===== src/rtl/urt_samp_pkg.sv =====
// Shared constants and helpers for the parametrised UART RX data sampler.
package urt_samp_pkg;

  localparam int   URT_MIN_PRESCALE = 4;
  localparam int   URT_MAX_PRESCALE = 32;
  localparam logic URT_LINE_IDLE    = 1'b1;

  // Majority vote over the lowest n bits of samples (n is 3 or 5).
  function automatic logic urt_majority(input logic [4:0] samples, input int n);
    int ones;
    ones = 0;
    for (int i = 0; i < 5; i++) begin
      if (i < n && samples[i]) ones++;
    end
    return (ones > (n / 2));
  endfunction

  // Prescale must be a power of two in 4..32 and leave room for the whole
  // n-sample window (centre+K) inside one bit period.
  function automatic logic urt_prescale_legal(input logic [31:0] prescale, input int n);
    logic pow2_ok;
    pow2_ok = 1'b0;
    for (int p = URT_MIN_PRESCALE; p <= URT_MAX_PRESCALE; p = p * 2) begin
      if (prescale == 32'(p)) pow2_ok = 1'b1;
    end
    return pow2_ok && (((prescale >> 1) + 32'((n - 1) / 2)) <= (prescale - 32'd1));
  endfunction

endpackage


===== src/rtl/urt_rx_sync.sv =====
// Metastability synchroniser for the asynchronous serial line.
// SYNC_STAGES=0 gives a direct connection; flops reset to the idle level.
module urt_rx_sync
  import urt_samp_pkg::*;
#(
  parameter int SYNC_STAGES = 2
) (
  input  logic clk,
  input  logic rst_n,
  input  logic din,
  output logic dout
);

  if (SYNC_STAGES == 0) begin : g_direct
    assign dout = din;
  end else begin : g_chain
    logic [SYNC_STAGES-1:0] chain_q;

    // Shift the line through the flop chain, idle-high out of reset.
    always_ff @(posedge clk or negedge rst_n) begin
      if (!rst_n) begin
        chain_q <= {SYNC_STAGES{URT_LINE_IDLE}};
      end else begin
        chain_q[0] <= din;
        for (int i = 1; i < SYNC_STAGES; i++) begin
          chain_q[i] <= chain_q[i-1];
        end
      end
    end

    assign dout = chain_q[SYNC_STAGES-1];
  end

endmodule


===== src/rtl/data_samp_urt_rx_param.sv =====
// Parametrised oversampling data sampler for the UART RX path.
// Takes NUM_SAMPLES (3 or 5) samples centred on the bit midpoint for any
// power-of-two prescale 4..32, then issues a majority vote with a one-cycle
// valid strobe and a noise flag.
// Optional macro URT_SAMP_NOISE_CNT_EN adds a saturating noisy-vote counter
// (noise_cnt_SAMP) with a synchronous clear input (noise_clr_SAMP).
module data_samp_urt_rx_param
  import urt_samp_pkg::*;
#(
  parameter int PRESC_W     = 6,
  parameter int NUM_SAMPLES = 3,
  parameter int SYNC_STAGES = 2
) (
  input  logic               CLK_SAMP,
  input  logic               RST_SAMP,
  input  logic [PRESC_W-1:0] Prescale_SAMP,
  input  logic               RX_IN_SAMP,
  input  logic               dat_samp_en_SAMP,
  input  logic [PRESC_W-1:0] edge_cnt_SAMP,
  output logic               sampled_bit_SAMP,
  output logic               sample_valid_SAMP,
  output logic               noise_err_SAMP,
  output logic               prescale_err_SAMP
`ifdef URT_SAMP_NOISE_CNT_EN
  ,
  input  logic               noise_clr_SAMP,
  output logic [7:0]         noise_cnt_SAMP
`endif
);

  localparam int K = (NUM_SAMPLES - 1) / 2;
  localparam logic [NUM_SAMPLES-1:0] LAST_BIT = {1'b1, {(NUM_SAMPLES-1){1'b0}}};
  localparam logic [NUM_SAMPLES-1:0] ALL_ONES = '1;

  if (NUM_SAMPLES != 3 && NUM_SAMPLES != 5) begin : g_bad_samples
    $error("data_samp_urt_rx_param: NUM_SAMPLES must be 3 or 5");
  end
  if (PRESC_W < 6) begin : g_bad_width
    $error("data_samp_urt_rx_param: PRESC_W must be at least 6");
  end

  logic                   rx_sync;
  logic [PRESC_W-1:0]     centre;
  logic [PRESC_W-1:0]     win_start;
  logic [PRESC_W-1:0]     win_end;
  logic [PRESC_W-1:0]     win_idx;
  logic [PRESC_W-1:0]     presc_q;
  logic                   presc_bad;
  logic                   presc_chg;
  logic                   block;
  logic                   in_win;
  logic                   at_last;
  logic                   capture;
  logic                   vote_fire;
  logic                   vote_bit;
  logic                   vote_noisy;
  logic                   pend_q;
  logic [NUM_SAMPLES-1:0] samp_q;
  logic [NUM_SAMPLES-1:0] mask_q;

  urt_rx_sync #(
    .SYNC_STAGES(SYNC_STAGES)
  ) u_sync (
    .clk  (CLK_SAMP),
    .rst_n(RST_SAMP),
    .din  (RX_IN_SAMP),
    .dout (rx_sync)
  );

  assign centre     = Prescale_SAMP >> 1;
  assign win_start  = centre - PRESC_W'(K);
  assign win_end    = centre + PRESC_W'(K);
  assign win_idx    = edge_cnt_SAMP - win_start;
  assign presc_bad  = !urt_prescale_legal(32'(Prescale_SAMP), NUM_SAMPLES);
  assign presc_chg  = (Prescale_SAMP != presc_q);
  assign block      = presc_bad || prescale_err_SAMP;
  assign in_win     = (edge_cnt_SAMP >= win_start) && (edge_cnt_SAMP <= win_end);
  assign at_last    = (edge_cnt_SAMP == win_end);
  assign capture    = dat_samp_en_SAMP && !block && !presc_chg && in_win;
  assign vote_fire  = pend_q && dat_samp_en_SAMP && !block;
  assign vote_bit   = urt_majority(5'(samp_q), NUM_SAMPLES);
  assign vote_noisy = (samp_q != '0) && (samp_q != ALL_ONES);

  // Store the synchronised line into the sample slot matching this edge.
  always_ff @(posedge CLK_SAMP or negedge RST_SAMP) begin
    if (!RST_SAMP) begin
      samp_q <= {NUM_SAMPLES{URT_LINE_IDLE}};
    end else begin
      for (int i = 0; i < NUM_SAMPLES; i++) begin
        if (capture && win_idx == PRESC_W'(i)) samp_q[i] <= rx_sync;
      end
    end
  end

  // Track which slots hold fresh samples; arm a vote only on a full window.
  always_ff @(posedge CLK_SAMP or negedge RST_SAMP) begin
    if (!RST_SAMP) begin
      mask_q  <= '0;
      pend_q  <= 1'b0;
      presc_q <= PRESC_W'(URT_MIN_PRESCALE);
    end else begin
      presc_q <= Prescale_SAMP;
      pend_q  <= 1'b0;
      if (!dat_samp_en_SAMP || block || presc_chg) begin
        mask_q <= '0;
      end else if (at_last) begin
        mask_q <= '0;
        pend_q <= &(mask_q | LAST_BIT);
      end else if (in_win) begin
        for (int i = 0; i < NUM_SAMPLES; i++) begin
          if (win_idx == PRESC_W'(i)) mask_q[i] <= 1'b1;
        end
      end
    end
  end

  // Publish the vote, the strobe, the noise flag and the prescale check.
  always_ff @(posedge CLK_SAMP or negedge RST_SAMP) begin
    if (!RST_SAMP) begin
      sampled_bit_SAMP  <= URT_LINE_IDLE;
      sample_valid_SAMP <= 1'b0;
      noise_err_SAMP    <= 1'b0;
      prescale_err_SAMP <= 1'b0;
    end else begin
      prescale_err_SAMP <= presc_bad;
      sample_valid_SAMP <= vote_fire;
      if (!dat_samp_en_SAMP) begin
        sampled_bit_SAMP <= URT_LINE_IDLE;
        noise_err_SAMP   <= 1'b0;
      end else if (block) begin
        sampled_bit_SAMP <= URT_LINE_IDLE;
      end else if (vote_fire) begin
        sampled_bit_SAMP <= vote_bit;
        noise_err_SAMP   <= vote_noisy;
      end
    end
  end

`ifdef URT_SAMP_NOISE_CNT_EN
  // Count noisy votes, saturating at 255; clear has priority over increment.
  always_ff @(posedge CLK_SAMP or negedge RST_SAMP) begin
    if (!RST_SAMP) begin
      noise_cnt_SAMP <= 8'd0;
    end else if (noise_clr_SAMP) begin
      noise_cnt_SAMP <= 8'd0;
    end else if (vote_fire && vote_noisy && noise_cnt_SAMP != 8'hFF) begin
      noise_cnt_SAMP <= noise_cnt_SAMP + 8'd1;
    end
  end
`endif

endmodule

===== config.mk =====
export PLATFORM = asap7
export DESIGN_NAME = data_samp_urt_rx_param
export DESIGN_NICKNAME = d
export VERILOG_FILES = /design/src/rtl/urt_samp_pkg.sv /design/src/rtl/urt_rx_sync.sv /design/src/rtl/data_samp_urt_rx_param.sv
export SDC_FILE = /design/constraint.sdc
export NUM_CORES = 1
export LEC_CHECK = 0
export BUFFER_PORTS_ARGS = -buffer_cell BUFx2_ASAP7_75t_R
export CORE_UTILIZATION = 46
export CORNER = TC
export CTS_BUF_LIST = BUFx16f_ASAP7_75t_R
export DETAILED_ROUTE_END_ITERATION = 7
export MAX_ROUTING_LAYER = M5
export PLACE_DENSITY = 0.7
export SLEW_MARGIN = 5
export SYNTH_ARGS = -nofsm -noshare
export SYNTH_HDL_FRONTEND = slang
export SYNTH_SLANG_ARGS = --single-unit
export TNS_END_PERCENT = 1

===== constraint.sdc =====
# times in ps, capacitances in fF
create_clock -name CLK_SAMP -period 1215 [get_ports CLK_SAMP]
set_input_delay 182.25 -clock CLK_SAMP [delete_from_list [all_inputs] [get_ports CLK_SAMP]]
set_output_delay 182.25 -clock CLK_SAMP [all_outputs]
set_load 5 [all_outputs]

After elaboration in Yosys (flattened, before gate mapping):

Index checks and enable logic that the tools add are counted.

* register bits: 18
* bits in latches: 0
* bits in writable memories: 0
* memory bits (read-only): 0
* bits of input ports: 16
* logic and storage cells: 82
* memories: 0

* $add $sub $neg: 7
* $mul: 0
* divide/modulo/power cells: 0
* $lt $le $gt $ge: 4
* eq/ne operators: 12
* shift operators: 0
* muxes and demuxes: 20
* bitwise gates (word level): 0
* reduce and logical (&&, ||, !) cells: 27

Operators by type and width (number)
* $add 32x2->32 const B: 2
* $mux 32: 2
* $gt 32x2->1 const B: 1
* $le 6x32->1: 1
* $mux 1: 15
* $add 5x1->6 const B: 2
* $reduce_bool 3->1: 4
* $logic_and 1x1->1: 11
* $reduce_and 2->1: 4
* $sub 6x1->7 const B: 1
* $eq 6x1->1 const B: 1
* $eq 6x2->1 const B: 1
* $eq 6x3->1 const B: 1
* $eq 6x4->1 const B: 1
* $eq 6x5->1 const B: 1
* $eq 6x6->1: 1
* $eq 6x6->1 const B: 1
* $ge 6x6->1: 1
* $le 6x6->1: 1
* $logic_not 6->1: 1
* $mux 2: 3
* $ne 6x6->1: 1
* $sub 5x1->6 const B: 1
* $sub 6x6->6: 1
* 6 further kinds: 11

Depth between registers and ports, before layout:

Gate-level depths: netlist of run 1.

* depth after elaboration: 13
* depth in mapped cells: 12
* gate-level depth less buffers: 11

Modules after synthesis:

Synthesis of run 1 repeated with hierarchy kept, for this count alone.

* cell total of the unflattened synthesis: 160
* area total of the unflattened synthesis: 22.628 µm²

Modules (own cells, without submodules)
* data_samp_urt_rx_param: instances 1, cells an instance 155, area an instance 21.680 µm², seq. area each 6.065 µm²
* urt_rx_sync: instances 1, cells an instance 5, area an instance 0.948 µm², seq. area each 0.758 µm²

Worst setup path after synthesis of run 1:

No wires, ideal clock.

* kind: input port to flip-flop
* from: in Prescale_SAMP[1]
* to: reg mask_q[1]
* arrival time: 510.6 ps
* required time: 1195.4 ps
* slack: 684.8 ps
* stages on the path: 12
* path buffers: 1
* cells stage by stage: BUFx4f XNOR2x2 FAx1 INVx1 FAx1 OR2x2 AND2x2 XNOR2x1 OR5x1 AOI221x1 AND3x1 OA211x2

* cells in the longest elaborated chain, start to end: 12
* elaborated cells on any way between the ends: 30
* those cells by class: 5 x add/sub; 3 x order compare; 7 x eq/ne; 6 x mux; 9 x reduce/logical

Ends and longest elaborated chain
* start: declaration: line data_samp_urt_rx_param.sv:16 `input logic [PRESC_W-1:0] Prescale_SAMP,`
* branches (longest 12 deep; another with $le 6x32->1)
* end signal: assignment: line data_samp_urt_rx_param.sv:105 `mask_q <= '0;`
* end signal: assignment: line data_samp_urt_rx_param.sv:107 `mask_q <= '0;`
* end signal: indexed assignment: line data_samp_urt_rx_param.sv:111 `if (win_idx == PRESC_W'(i)) mask_q[i] <= 1'b1;`
* end: declaration: line data_samp_urt_rx_param.sv:59 `logic [NUM_SAMPLES-1:0] mask_q;`

Several ways; the timed one is not identified.
A chain may end at the register's enable or synchronous reset.

Worst setup path after layout of run 1:

* from: in Prescale_SAMP[2]
* to: reg mask_q[1]

The elaborated chain is that of the path after synthesis.

==> flow_summary.ini, run 1 <==
[sta]
report.final.hold_viol_count = 0
fin_tns_setup_ps = 0
skew_ps = 1.99
clock.fmax_ghz = 1.87
finalCriticalPeriod_ps = 534
rsz0062_at_grt = false
drv_slew = 0
worst_slew_pin_slew_ps = 90.3
slew_headroom_pct = 71.8
period_share_pct = 43.9
setup_violations = 0
layout_setup_ws_ps = 681

[setup_path]
required_ps = 1232
worstReg2RegStart = presc_q[4]
reg2reg_slack_ps = 922
cp_max_fo = 15
end_kind = flip-flop
r2r_end = samp_q[0]
start_kind = input port
worst-setup-path-type = in2reg
worstPathArrival_ps = 551
reg2reg_depth = 6

[grt]
grt_pass1_wl_um = 637
grt_overflow_total = 0
grt_max_degree = 19
first_global_vias = 1453
track_usage_pct = 8.16

[synthesis]
netlist_area_um2 = 21.7
synth_area_leaders = DFFASRHQNx1 31%, INVx1 5.5%, XOR2x2 4.4%
synthArstFlopShare_pct = 100
yosys.area.top_type = DFFASRHQNx1
yosys_most_used_dff = DFFASRHQNx1
synth_top_area_share_pct = 31.5
synth.most_common_cell = INVx1
synth_cell_types = 40
synth_commonest_cells = 27 x INVx1, 18 x DFFASRHQNx1, 10 x AO21x1
synth_seq_cells = 18
ys.warnings.count = 1
avgSynthCellArea_um2 = 0.134
syn_inst = 162
ys_seq_area_share_pct = 31.5

[power_and_ir_drop]
power.switching_mw = 0.0146
p_comb_share_pct = 26.1
intPower_mw = 0.0361
swShare_pct = 28.8
power_frac_clock_pct = 48.2
power-per-cell-area_nw_per_um2 = 1970
ir_drop_mv = 0.601
power_frac_seq_pct = 25.8
cellLeakagePower_nw = 17.8

[route]
viasPerCell = 6.16
vias = 1521
drt_iter0_drc = 47
finalWirelength_um = 387
dr.pass1.iters = 4
route.detailed.drc = 0
wl_per_cell_um = 1.57
drtAntennaViolNets = 0

[final_layout]
antenna_cells = 0
nets = 217
syn2layout_area_growth_pct = 18.6
drive_gt1_share_pct = 35.0
post-route-util_pct = 55.9
fill_cells = 256

[die]
die_w_um = 8.86
core_um2 = 45.9
dieArea_um2 = 78.5
die_h_um = 8.86
ioPinCount = 20
rows = 25
start_util_pct = 47.2

[clocking]
cts_buffer_depth = 2
htree_levels = 1
cts.sinks = 18
cts_hold_buffers = 0
post_cts_resized = 0
cts-root-buf = BUFx16f
clkTransAtPathRegs_ps = 10
clk_latency_ps = 37
cts_tree = done
post-cts-setup-buffer-count = 0
numCtsBuffers = 3

[min_path]
hold_path_end = u_sync.g_chain.chain_q[1]
hold_path.class = reg2reg
hp-start = u_sync.g_chain.chain_q[0]
worstHoldPathCells = 1

[placement]
dp_hpwl_um = 319
place_congestion = 0.542
port_buffers = 19
place_ws_ps = 644

[status]
status = complete, no violations

[flow_run]
maxCapViolCount = 0
-- area by class of cell --
cell class	count	area, um2	share of cell area, %
inverters	28	1.24	4.82
repair buffers	19	1.39	5.39
well taps	50	1.46	5.68
clock buffers	3	0.962	3.75
flip-flops and latches	18	6.82	26.6
tie cells	18	0.787	3.06
clock inverters	1	0.0583	0.227
multi-input cells	110	13.0	50.5
-- state kept, by name, indices dropped and copies added, names as in the netlist --
register                flops
mask_q                      2
noise_err_SAMP              1
pend_q                      1
presc_q                     6
prescale_err_SAMP           1
samp_q                      3
sample_valid_SAMP           1
sampled_bit_SAMP            1
u_sync.g_chain.chain_q      2
-- worst max path at each step --
stage / from / endpoint / slack (ps) / cells past startpoint
6_report: Prescale_SAMP[2] / mask_q[1] / 681 / 12
5_1_grt: Prescale_SAMP[2] / mask_q[1] / 667 / 12
3_3_place_gp: Prescale_SAMP[2] / mask_q[1] / 649 / 12
3_5_place_dp: Prescale_SAMP[2] / mask_q[1] / 644 / 12
2_1_floorplan: Prescale_SAMP[1] / mask_q[1] / 685 / 12
4_1_cts: Prescale_SAMP[2] / mask_q[1] / 681 / 12
-- power by group through the flow --
stage | clock, mW | combinational, mW | sequential (mW)
after floorplan | 0 | 0.0110 | 0.0132
after global placement | 0 | 0.0129 | 0.0133
after detailed placement | 0 | 0.0131 | 0.0133
after CTS | 0.0245 | 0.0132 | 0.0131
after global routing | 0.0251 | 0.0137 | 0.0131
final | 0.0244 | 0.0132 | 0.0131
-- cells in the final DEF (no fill, tap or decap), types with 3 or more instances in the layout --
cell / synthesis / final
INVx1: 27 / 27
BUFx2: 0 / 19
NAND2x1: 7 / 7
DFFASRHQNx1: 18 / 18
AND2x2: 8 / 8
AO21x1: 10 / 10
XOR2x1: 3 / 3
AND3x1: 7 / 7
BUFx16f: 0 / 3
OAI21x1: 3 / 3
XOR2x2: 6 / 6
NOR2x1: 6 / 6
OA211x2: 7 / 7
AND4x1: 3 / 3
TIEHIx1: 1 / 18
OR2x2: 6 / 6
FAx1: 3 / 3
OA21x2: 5 / 5
OR3x1: 6 / 6
XNOR2x2: 4 / 4
AO32x1: 3 / 3
-- layer usage --
metal | up-vias | global-route usage [%] | wire length [um]
M3 | 68 | 14.6 | 217
M2 | 844 | 11.9 | 131
M7 | - | - | 0
M5 | 0 | 2.33 | 15
M6 | 0 | - | 0
M1 | 596 | - | -
M4 | 13 | 1.27 | 23
-- cells by family after synthesis --
family / count (synthesis) / synth area share, %
compound gates: 39 / 22.4
xor+xnor: 15 / 11.4
fa+ha+maj: 4 / 3.43
buf+inv: 33 / 8.41
flops: 18 / 31.5
other cells: 1 / 0.202
simple gates: 52 / 22.6
-- per-stage QoR --
stage,area (um2),power [mW],std cells,hold slack (ps)
2_1_floorplan,22.4,0.0242,179,46.6
3_3_place_gp,24.7,0.0262,243,47.7
3_5_place_dp,24.7,0.0264,243,48.3
4_1_cts,25.7,0.0508,247,48.3
5_1_grt,25.7,0.0519,247,51.6
6_report,25.7,0.0507,247,48.7
-- critical path, stage by stage --
cell and delay [ps]:
BUFx2 41, XNOR2x2 54, FAx1 26, INVx1 18, FAx1 30, OR2x2 33
AND2x2 26, XNOR2x1 11, OR5x1 58, AOI221x1 19, AND3x1 26, OA211x2 25
(Power assumes the default switching activity.)
==> run 2: changes to the inputs <==
--- a/config.mk
+++ b/config.mk
@@ -5,13 +5,14 @@
 export SDC_FILE = /design/constraint.sdc
 export NUM_CORES = 1
 export LEC_CHECK = 0
+export ABC_AREA = 1
 export BUFFER_PORTS_ARGS = -buffer_cell BUFx2_ASAP7_75t_R
 export CORE_UTILIZATION = 46
 export CORNER = TC
 export CTS_BUF_LIST = BUFx16f_ASAP7_75t_R
 export DETAILED_ROUTE_END_ITERATION = 7
 export MAX_ROUTING_LAYER = M5
-export PLACE_DENSITY = 0.7
+export PLACE_DENSITY = 0.72
 export SLEW_MARGIN = 5
 export SYNTH_ARGS = -nofsm -noshare
 export SYNTH_HDL_FRONTEND = slang
==> constraint.sdc (replaced) <==
# times in ps, capacitances in fF
create_clock -name CLK_SAMP -period 443 [get_ports CLK_SAMP]
set_input_delay 66.45 -clock CLK_SAMP [delete_from_list [all_inputs] [get_ports CLK_SAMP]]
set_output_delay 66.45 -clock CLK_SAMP [all_outputs]
set_load 5 [all_outputs]
==> run 2 against run 1 <==
Effect of this change:
- non-clock buffer count unchanged
- sequential power rose to 2.7 times the previous value
- synthesized area up 2.6%
- routed wire length down 22%
- via count down 15%
- hold slack worse by 15 ps
- sequential cell count unchanged
- highest routed layer unchanged
- clock power rose to 2.6 times the previous value
- clock skew down 0.57 ps
==> flow_summary.ini, run 2 <==
[status]
status = complete, no violations

[setup_path]
start_kind = input port
reg2reg_depth = 8
worstPathArrival_ps = 385
r2r_end = mask_q[0]
end_kind = flip-flop
worst-setup-path-type = in2reg
worstReg2RegStart = presc_q[2]
cp_max_fo = 7
required_ps = 460
reg2reg_slack_ps = 180

[grt]
grt_overflow_total = 0
track_usage_pct = 6.86
grt_pass1_wl_um = 538
first_global_vias = 1322
grt_max_degree = 19

[clocking]
cts_buffer_depth = 2
post-cts-setup-buffer-count = 0
cts-root-buf = BUFx16f
cts_hold_buffers = 0
numCtsBuffers = 3
htree_levels = 1
cts_tree = done
post_cts_resized = 0
clkTransAtPathRegs_ps = 9
clk_latency_ps = 36
cts.sinks = 18

[power_and_ir_drop]
ir_drop_mv = 1.76
total_power_mw = 0.136
power.switching_mw = 0.0394
power_frac_clock_pct = 47.3
swShare_pct = 28.9
power-per-cell-area_nw_per_um2 = 5270
intPower_mw = 0.0968
cellLeakagePower_nw = 17.0
power_frac_seq_pct = 26.2
p_comb_share_pct = 26.4

[sta]
finalCriticalPeriod_ps = 369
report.final.hold_viol_count = 0
slew_headroom_pct = 72.3
worst_slew_pin_slew_ps = 88.5
period_share_pct = 83.3
drv_slew = 0
setup_violations = 0
fin_tns_setup_ps = 0
rsz0062_at_grt = false
skew_ps = 1.41
clock.fmax_ghz = 2.71

[synthesis]
yosys_most_used_dff = DFFASRHQNx1
synth_area_leaders = DFFASRHQNx1 31%, NAND2x1 6.7%, NOR2x1 6.7%
ys_seq_area_share_pct = 30.7
synth_xor_area_share_pct = 11.0
synth_adder_area_share_pct = 3.94
synth_top_area_share_pct = 30.7
yosys.area.top_type = DFFASRHQNx1
ys.warnings.count = 1
synth_commonest_cells = 28 x INVx1, 18 x DFFASRHQNx1, 17 x NAND2x1, 17 x NOR2x1, 9 x XOR2x2
synth-compound-area-share_pct = 15.0
synth_cell_types = 34
synthArstFlopShare_pct = 100
synth_seq_cells = 18
synthSimpleGateAreaFrac_pct = 28.7
syn_inst = 165
netlist_area_um2 = 22.2
avgSynthCellArea_um2 = 0.135
synth.most_common_cell = INVx1
synth_comb_area_leader = simple AND/OR/NAND/NOR gates

[route]
viasPerCell = 5.23
drtAntennaViolNets = 0
vias = 1296
wl_per_cell_um = 1.21
drt_iter0_drc = 3
finalWirelength_um = 300
dr.pass1.iters = 2
route.detailed.drc = 0

[die]
rows = 25
dieArea_um2 = 80.1
core_um2 = 46.7
ioPinCount = 20
die_h_um = 8.95
die_w_um = 8.95
start_util_pct = 47.6

[placement]
place_congestion = 0.545
dp_hpwl_um = 267
port_buffers = 19

[final_layout]
nets = 219
final_cell_mix = 28 x INVx1, 19 x BUFx2, 18 x DFFASRHQNx1, 18 x TIEHIx1
largest_reg_flops = 6
final_common_cell = INVx1
reg_top3 = presc_q: 6 flops, samp_q: 3 flops
antenna_cells = 0
drive_gt1_share_pct = 29.8
syn2layout_area_growth_pct = 16.3
regMostFlops = presc_q

[min_path]
hold_path_end = u_sync.g_chain.chain_q[0]
hold_path.class = in2reg
hp-start = RX_IN_SAMP
worstHoldPathCells = 1

[flow_run]
maxCapViolCount = 0
==> run 2: worst max path at each step <==
stage	start	end	slack [ps]	cells after the start
after floorplan	Prescale_SAMP[2]	samp_q[0]	78	14
after global placement	Prescale_SAMP[2]	samp_q[0]	42	14
after detailed placement	Prescale_SAMP[1]	samp_q[0]	34	14
after CTS	Prescale_SAMP[1]	samp_q[0]	73	14
after global routing	Prescale_SAMP[1]	samp_q[0]	56	14
final	Prescale_SAMP[2]	samp_q[0]	74	14
==> run 2: per-layer routing <==
layer  track usage [%]  wire (um)  up-vias
M1                   -          -      542
M4                1.73         19       13
M2                10.4        106      697
M3                11.9        165       44
M6                   -          0        0
M5                1.21          9        0
M7                   -          0        -
==> run 2: worst max-delay path, cell delays in order <==
cell and delay [ps]:
BUFx2 34, NOR2x2 24, INVx1 19, NAND2x2 19, FAx1 27, INVx1 18
FAx1 41, INVx1 19, NAND2x1 16, AO21x2 28, NOR2x1 22, NAND3x1 25
NOR2x1 14, NOR2x1 12
==> run 2: final cells by class <==
class | instances | area, um2
Clock buffer | 3 | 0.962
Multi-Input combinational cell | 109 | 13.0
Sequential cell | 18 | 6.82
Fill cell | 262 | 20.8
Tie cell | 18 | 0.787
Timing Repair Buffer | 19 | 1.39
Tap cell | 50 | 1.46
Inverter | 31 | 1.40
==> run 2: metrics by stage <==
step	worst slack (ps)	cells	hold slack, ps	cell area [um2]	util, %
after floorplan	78.0	182	39.8	23.0	-
after global placement	42.4	245	47.0	24.9	53.3
after detailed placement	34.4	245	47.0	24.9	53.3
after CTS	73.3	248	33.3	25.9	55.4
after global routing	56.2	248	32.8	25.9	55.4
final	74.1	248	33.6	25.9	55.4
==> run 2: power groups by stage <==
stage               logic [mW]  clock network (mW)  registers (mW)
floorplan               0.0323                   0          0.0362
global placement        0.0361                   0          0.0363
detailed placement      0.0363                   0          0.0363
CTS                     0.0363              0.0652          0.0358
global route            0.0380              0.0671          0.0357
finish                  0.0360              0.0645          0.0357
==> run 2: kinds of logic after synthesis <==
group                    Yosys count
AO/OA/AOI/OAI                     29
buffers and inverters             37
AND/OR/NAND/NOR                   60
XOR/XNOR                          15
adder cells (fa/ha/maj)            5
flip-flops                        18
other                              1
==> run 3: changes to the inputs <==
--- a/config.mk
+++ b/config.mk
@@ -12,7 +12,7 @@
 export CTS_BUF_LIST = BUFx16f_ASAP7_75t_R
 export DETAILED_ROUTE_END_ITERATION = 7
 export MAX_ROUTING_LAYER = M5
-export PLACE_DENSITY = 0.72
+export PLACE_DENSITY = 0.7
 export SLEW_MARGIN = 5
 export SYNTH_ARGS = -nofsm -noshare
 export SYNTH_HDL_FRONTEND = slang
==> constraint.sdc (replaced) <==
# times in ps, capacitances in fF
create_clock -name CLK_SAMP -period 350 [get_ports CLK_SAMP]
set_input_delay 52.5 -clock CLK_SAMP [delete_from_list [all_inputs] [get_ports CLK_SAMP]]
set_output_delay 52.5 -clock CLK_SAMP [all_outputs]
set_load 5 [all_outputs]
==> run 3 against run 2 <==
Effect of this change:
- routed wire length is 12% higher
- core utilization is 2.2 points higher
- clock skew up 0.093 ps
- sequential power increased by 27%
- clock-buffer cell count unchanged
- sequential cell count stayed put
- register-to-register slack worse by 98 ps
- clock power rose by 30%
- first-iteration DRC count increased to 4.3 times the previous value
- cell count increased by 4.0%
- highest routed layer unchanged
==> flow_summary.ini, run 3 (same netlist as run 2, synthesis figures left out) <==
[power_and_ir_drop]
intPower_mw = 0.126
swShare_pct = 29.7
total_power_mw = 0.179
cellLeakagePower_nw = 18.5
power.switching_mw = 0.0533
power_frac_clock_pct = 46.8
power_frac_seq_pct = 25.2
p_comb_share_pct = 27.9
power-per-cell-area_nw_per_um2 = 6670
ir_drop_mv = 3.12

[final_layout]
regMostFlops = presc_q
reg_top3 = presc_q: 6 flops, samp_q: 3 flops
drive_gt1_share_pct = 34.6
final_cell_mix = 27 x INVx1, 19 x BUFx2, 18 x DFFASRHQNx1, 18 x TIEHIx1, 17 x NAND2x1
final_common_cell = INVx1
nets = 228
antenna_cells = 0
syn2layout_area_growth_pct = 21.0
largest_reg_flops = 6
final_cell_area_um2 = 26.9

[setup_path]
crit_chain = BUFx2, BUFx3, NOR2x1, FAx1, INVx1, FAx1, INVx1, NAND2x1, AO21x2, NOR2x2, NAND3x1, NOR2x1, NOR2x1
reg2reg_slack_ps = 82
required_ps = 366
cp_common_cell = NOR2x1
start_kind = input port
worst-setup-path-type = in2reg
slowest_stage = FAx1
end_kind = flip-flop
cp_max_fo = 5
worstReg2RegStart = presc_q[2]
worstPathArrival_ps = 338
reg2reg_depth = 8
r2r_end = mask_q[0]
max_stage_delay_ps = 42

[clocking]
clk_latency_ps = 36
cts-root-buf = BUFx16f
htree_levels = 1
post-cts-setup-buffer-count = 0
cts.sinks = 18
numCtsBuffers = 3
cts_hold_buffers = 0
clkTransAtPathRegs_ps = 9
cts_buffer_depth = 2
cts_tree = done
post_cts_resized = 0

[sta]
skew_ps = 1.50
worst_slew_pin_slew_ps = 89.3
period_share_pct = 91.9
report.final.hold_viol_count = 0
layout_setup_ws_ps = 28.4
finalCriticalPeriod_ps = 322
clock.fmax_ghz = 3.11
slew_headroom_pct = 72.1
setup_violations = 0
rsz0062_at_grt = false
drv_slew = 0

[grt]
grt_pass1_wl_um = 599
grt_overflow_total = 0
grt_max_degree = 19
track_usage_pct = 7.53
first_global_vias = 1485

[route]
drtAntennaViolNets = 0
route.detailed.drc = 0
finalWirelength_um = 336
wl_per_cell_um = 1.30
dr.pass1.iters = 2
vias = 1419
viasPerCell = 5.50
drt_iter0_drc = 13

[placement]
place_congestion = 0.557
dpl_cell_area_um2 = 25.9
place_ws_ps = -12.4
port_buffers = 19
dp_hpwl_um = 298

[min_path]
hp-start = RX_IN_SAMP
hold_path_end = u_sync.g_chain.chain_q[0]
hold_path.class = in2reg
worstHoldPathCells = 1

[flow_run]
maxCapViolCount = 0

[die]
dieArea_um2 = 80.1
core_um2 = 46.7
die_h_um = 8.95
die_w_um = 8.95
rows = 25
start_util_pct = 47.6
ioPinCount = 20

[status]
status = complete, no violations
run 3: cell count changes in the layout (fill, tap and decap cells not counted):
cell / change
BUFx3: +8
NOR2x2: +2
NOR2x1: -2
BUFx6f: +1
INVx2: +2
INVx1: -1
run 3: how the worst max path moves through the flow:
stage,startpoint,end,slack [ps],cells past startpoint
floorplan,Prescale_SAMP[2],samp_q[0],0.01,13
global placement,Prescale_SAMP[1],mask_q[1],-4,11
detailed placement,Prescale_SAMP[1],samp_q[1],-12,13
CTS,Prescale_SAMP[1],samp_q[1],26,13
global route,Prescale_SAMP[1],samp_q[1],13,13
finish,Prescale_SAMP[1],samp_q[1],28,13
run 3: per-stage QoR:
step	util [%]	cells	setup TNS (ps)	hold WS [ps]
after floorplan	-	182	0	25.8
after global placement	55.4	254	-9.13	47.1
after detailed placement	55.4	254	-46.2	48.7
after CTS	57.6	258	0	19.6
after global routing	57.6	258	0	19.2
final	57.6	258	0	20.1
run 3: power groups by stage:
stage	registers [mW]	logic, mW	clock network (mW)
after floorplan	0.0459	0.0420	0
after global placement	0.0459	0.0495	0
after detailed placement	0.0460	0.0502	0
after CTS	0.0453	0.0504	0.0845
after global routing	0.0453	0.0525	0.0866
final	0.0453	0.0501	0.0839
run 3: routing by layer:
| layer | vias to the layer above | share of wire [%] | wire length (um) | global-route usage, % |
|---|---|---|---|---|
| M6 | 0 | 0 | 0 | - |
| M5 | 0 | 3.9 | 13 | 1.43 |
| M2 | 781 | 33 | 110 | 10.9 |
| M7 | - | 0 | 0 | - |
| M1 | 560 | - | - | - |
| M4 | 16 | 5.7 | 19 | 1.94 |
| M3 | 62 | 57 | 192 | 13.4 |
run 3: area by class of cell:
cell class                      count  area [um2]
Clock buffer                        3       0.962
Timing Repair Buffer               28        2.23
Tie cell                           18       0.787
Clock inverter                      1      0.0583
Fill cell                         244        19.8
Sequential cell                    18        6.82
Multi-Input combinational cell    109        13.2
Tap cell                           50        1.46
Inverter                           31        1.41
run 3: worst max-delay path, delay by kind of cell:
family | cells | cell delay, ps
buf+inv | 4 | 89
fa+ha+maj | 2 | 66
simple gates | 6 | 96
compound gates | 1 | 32
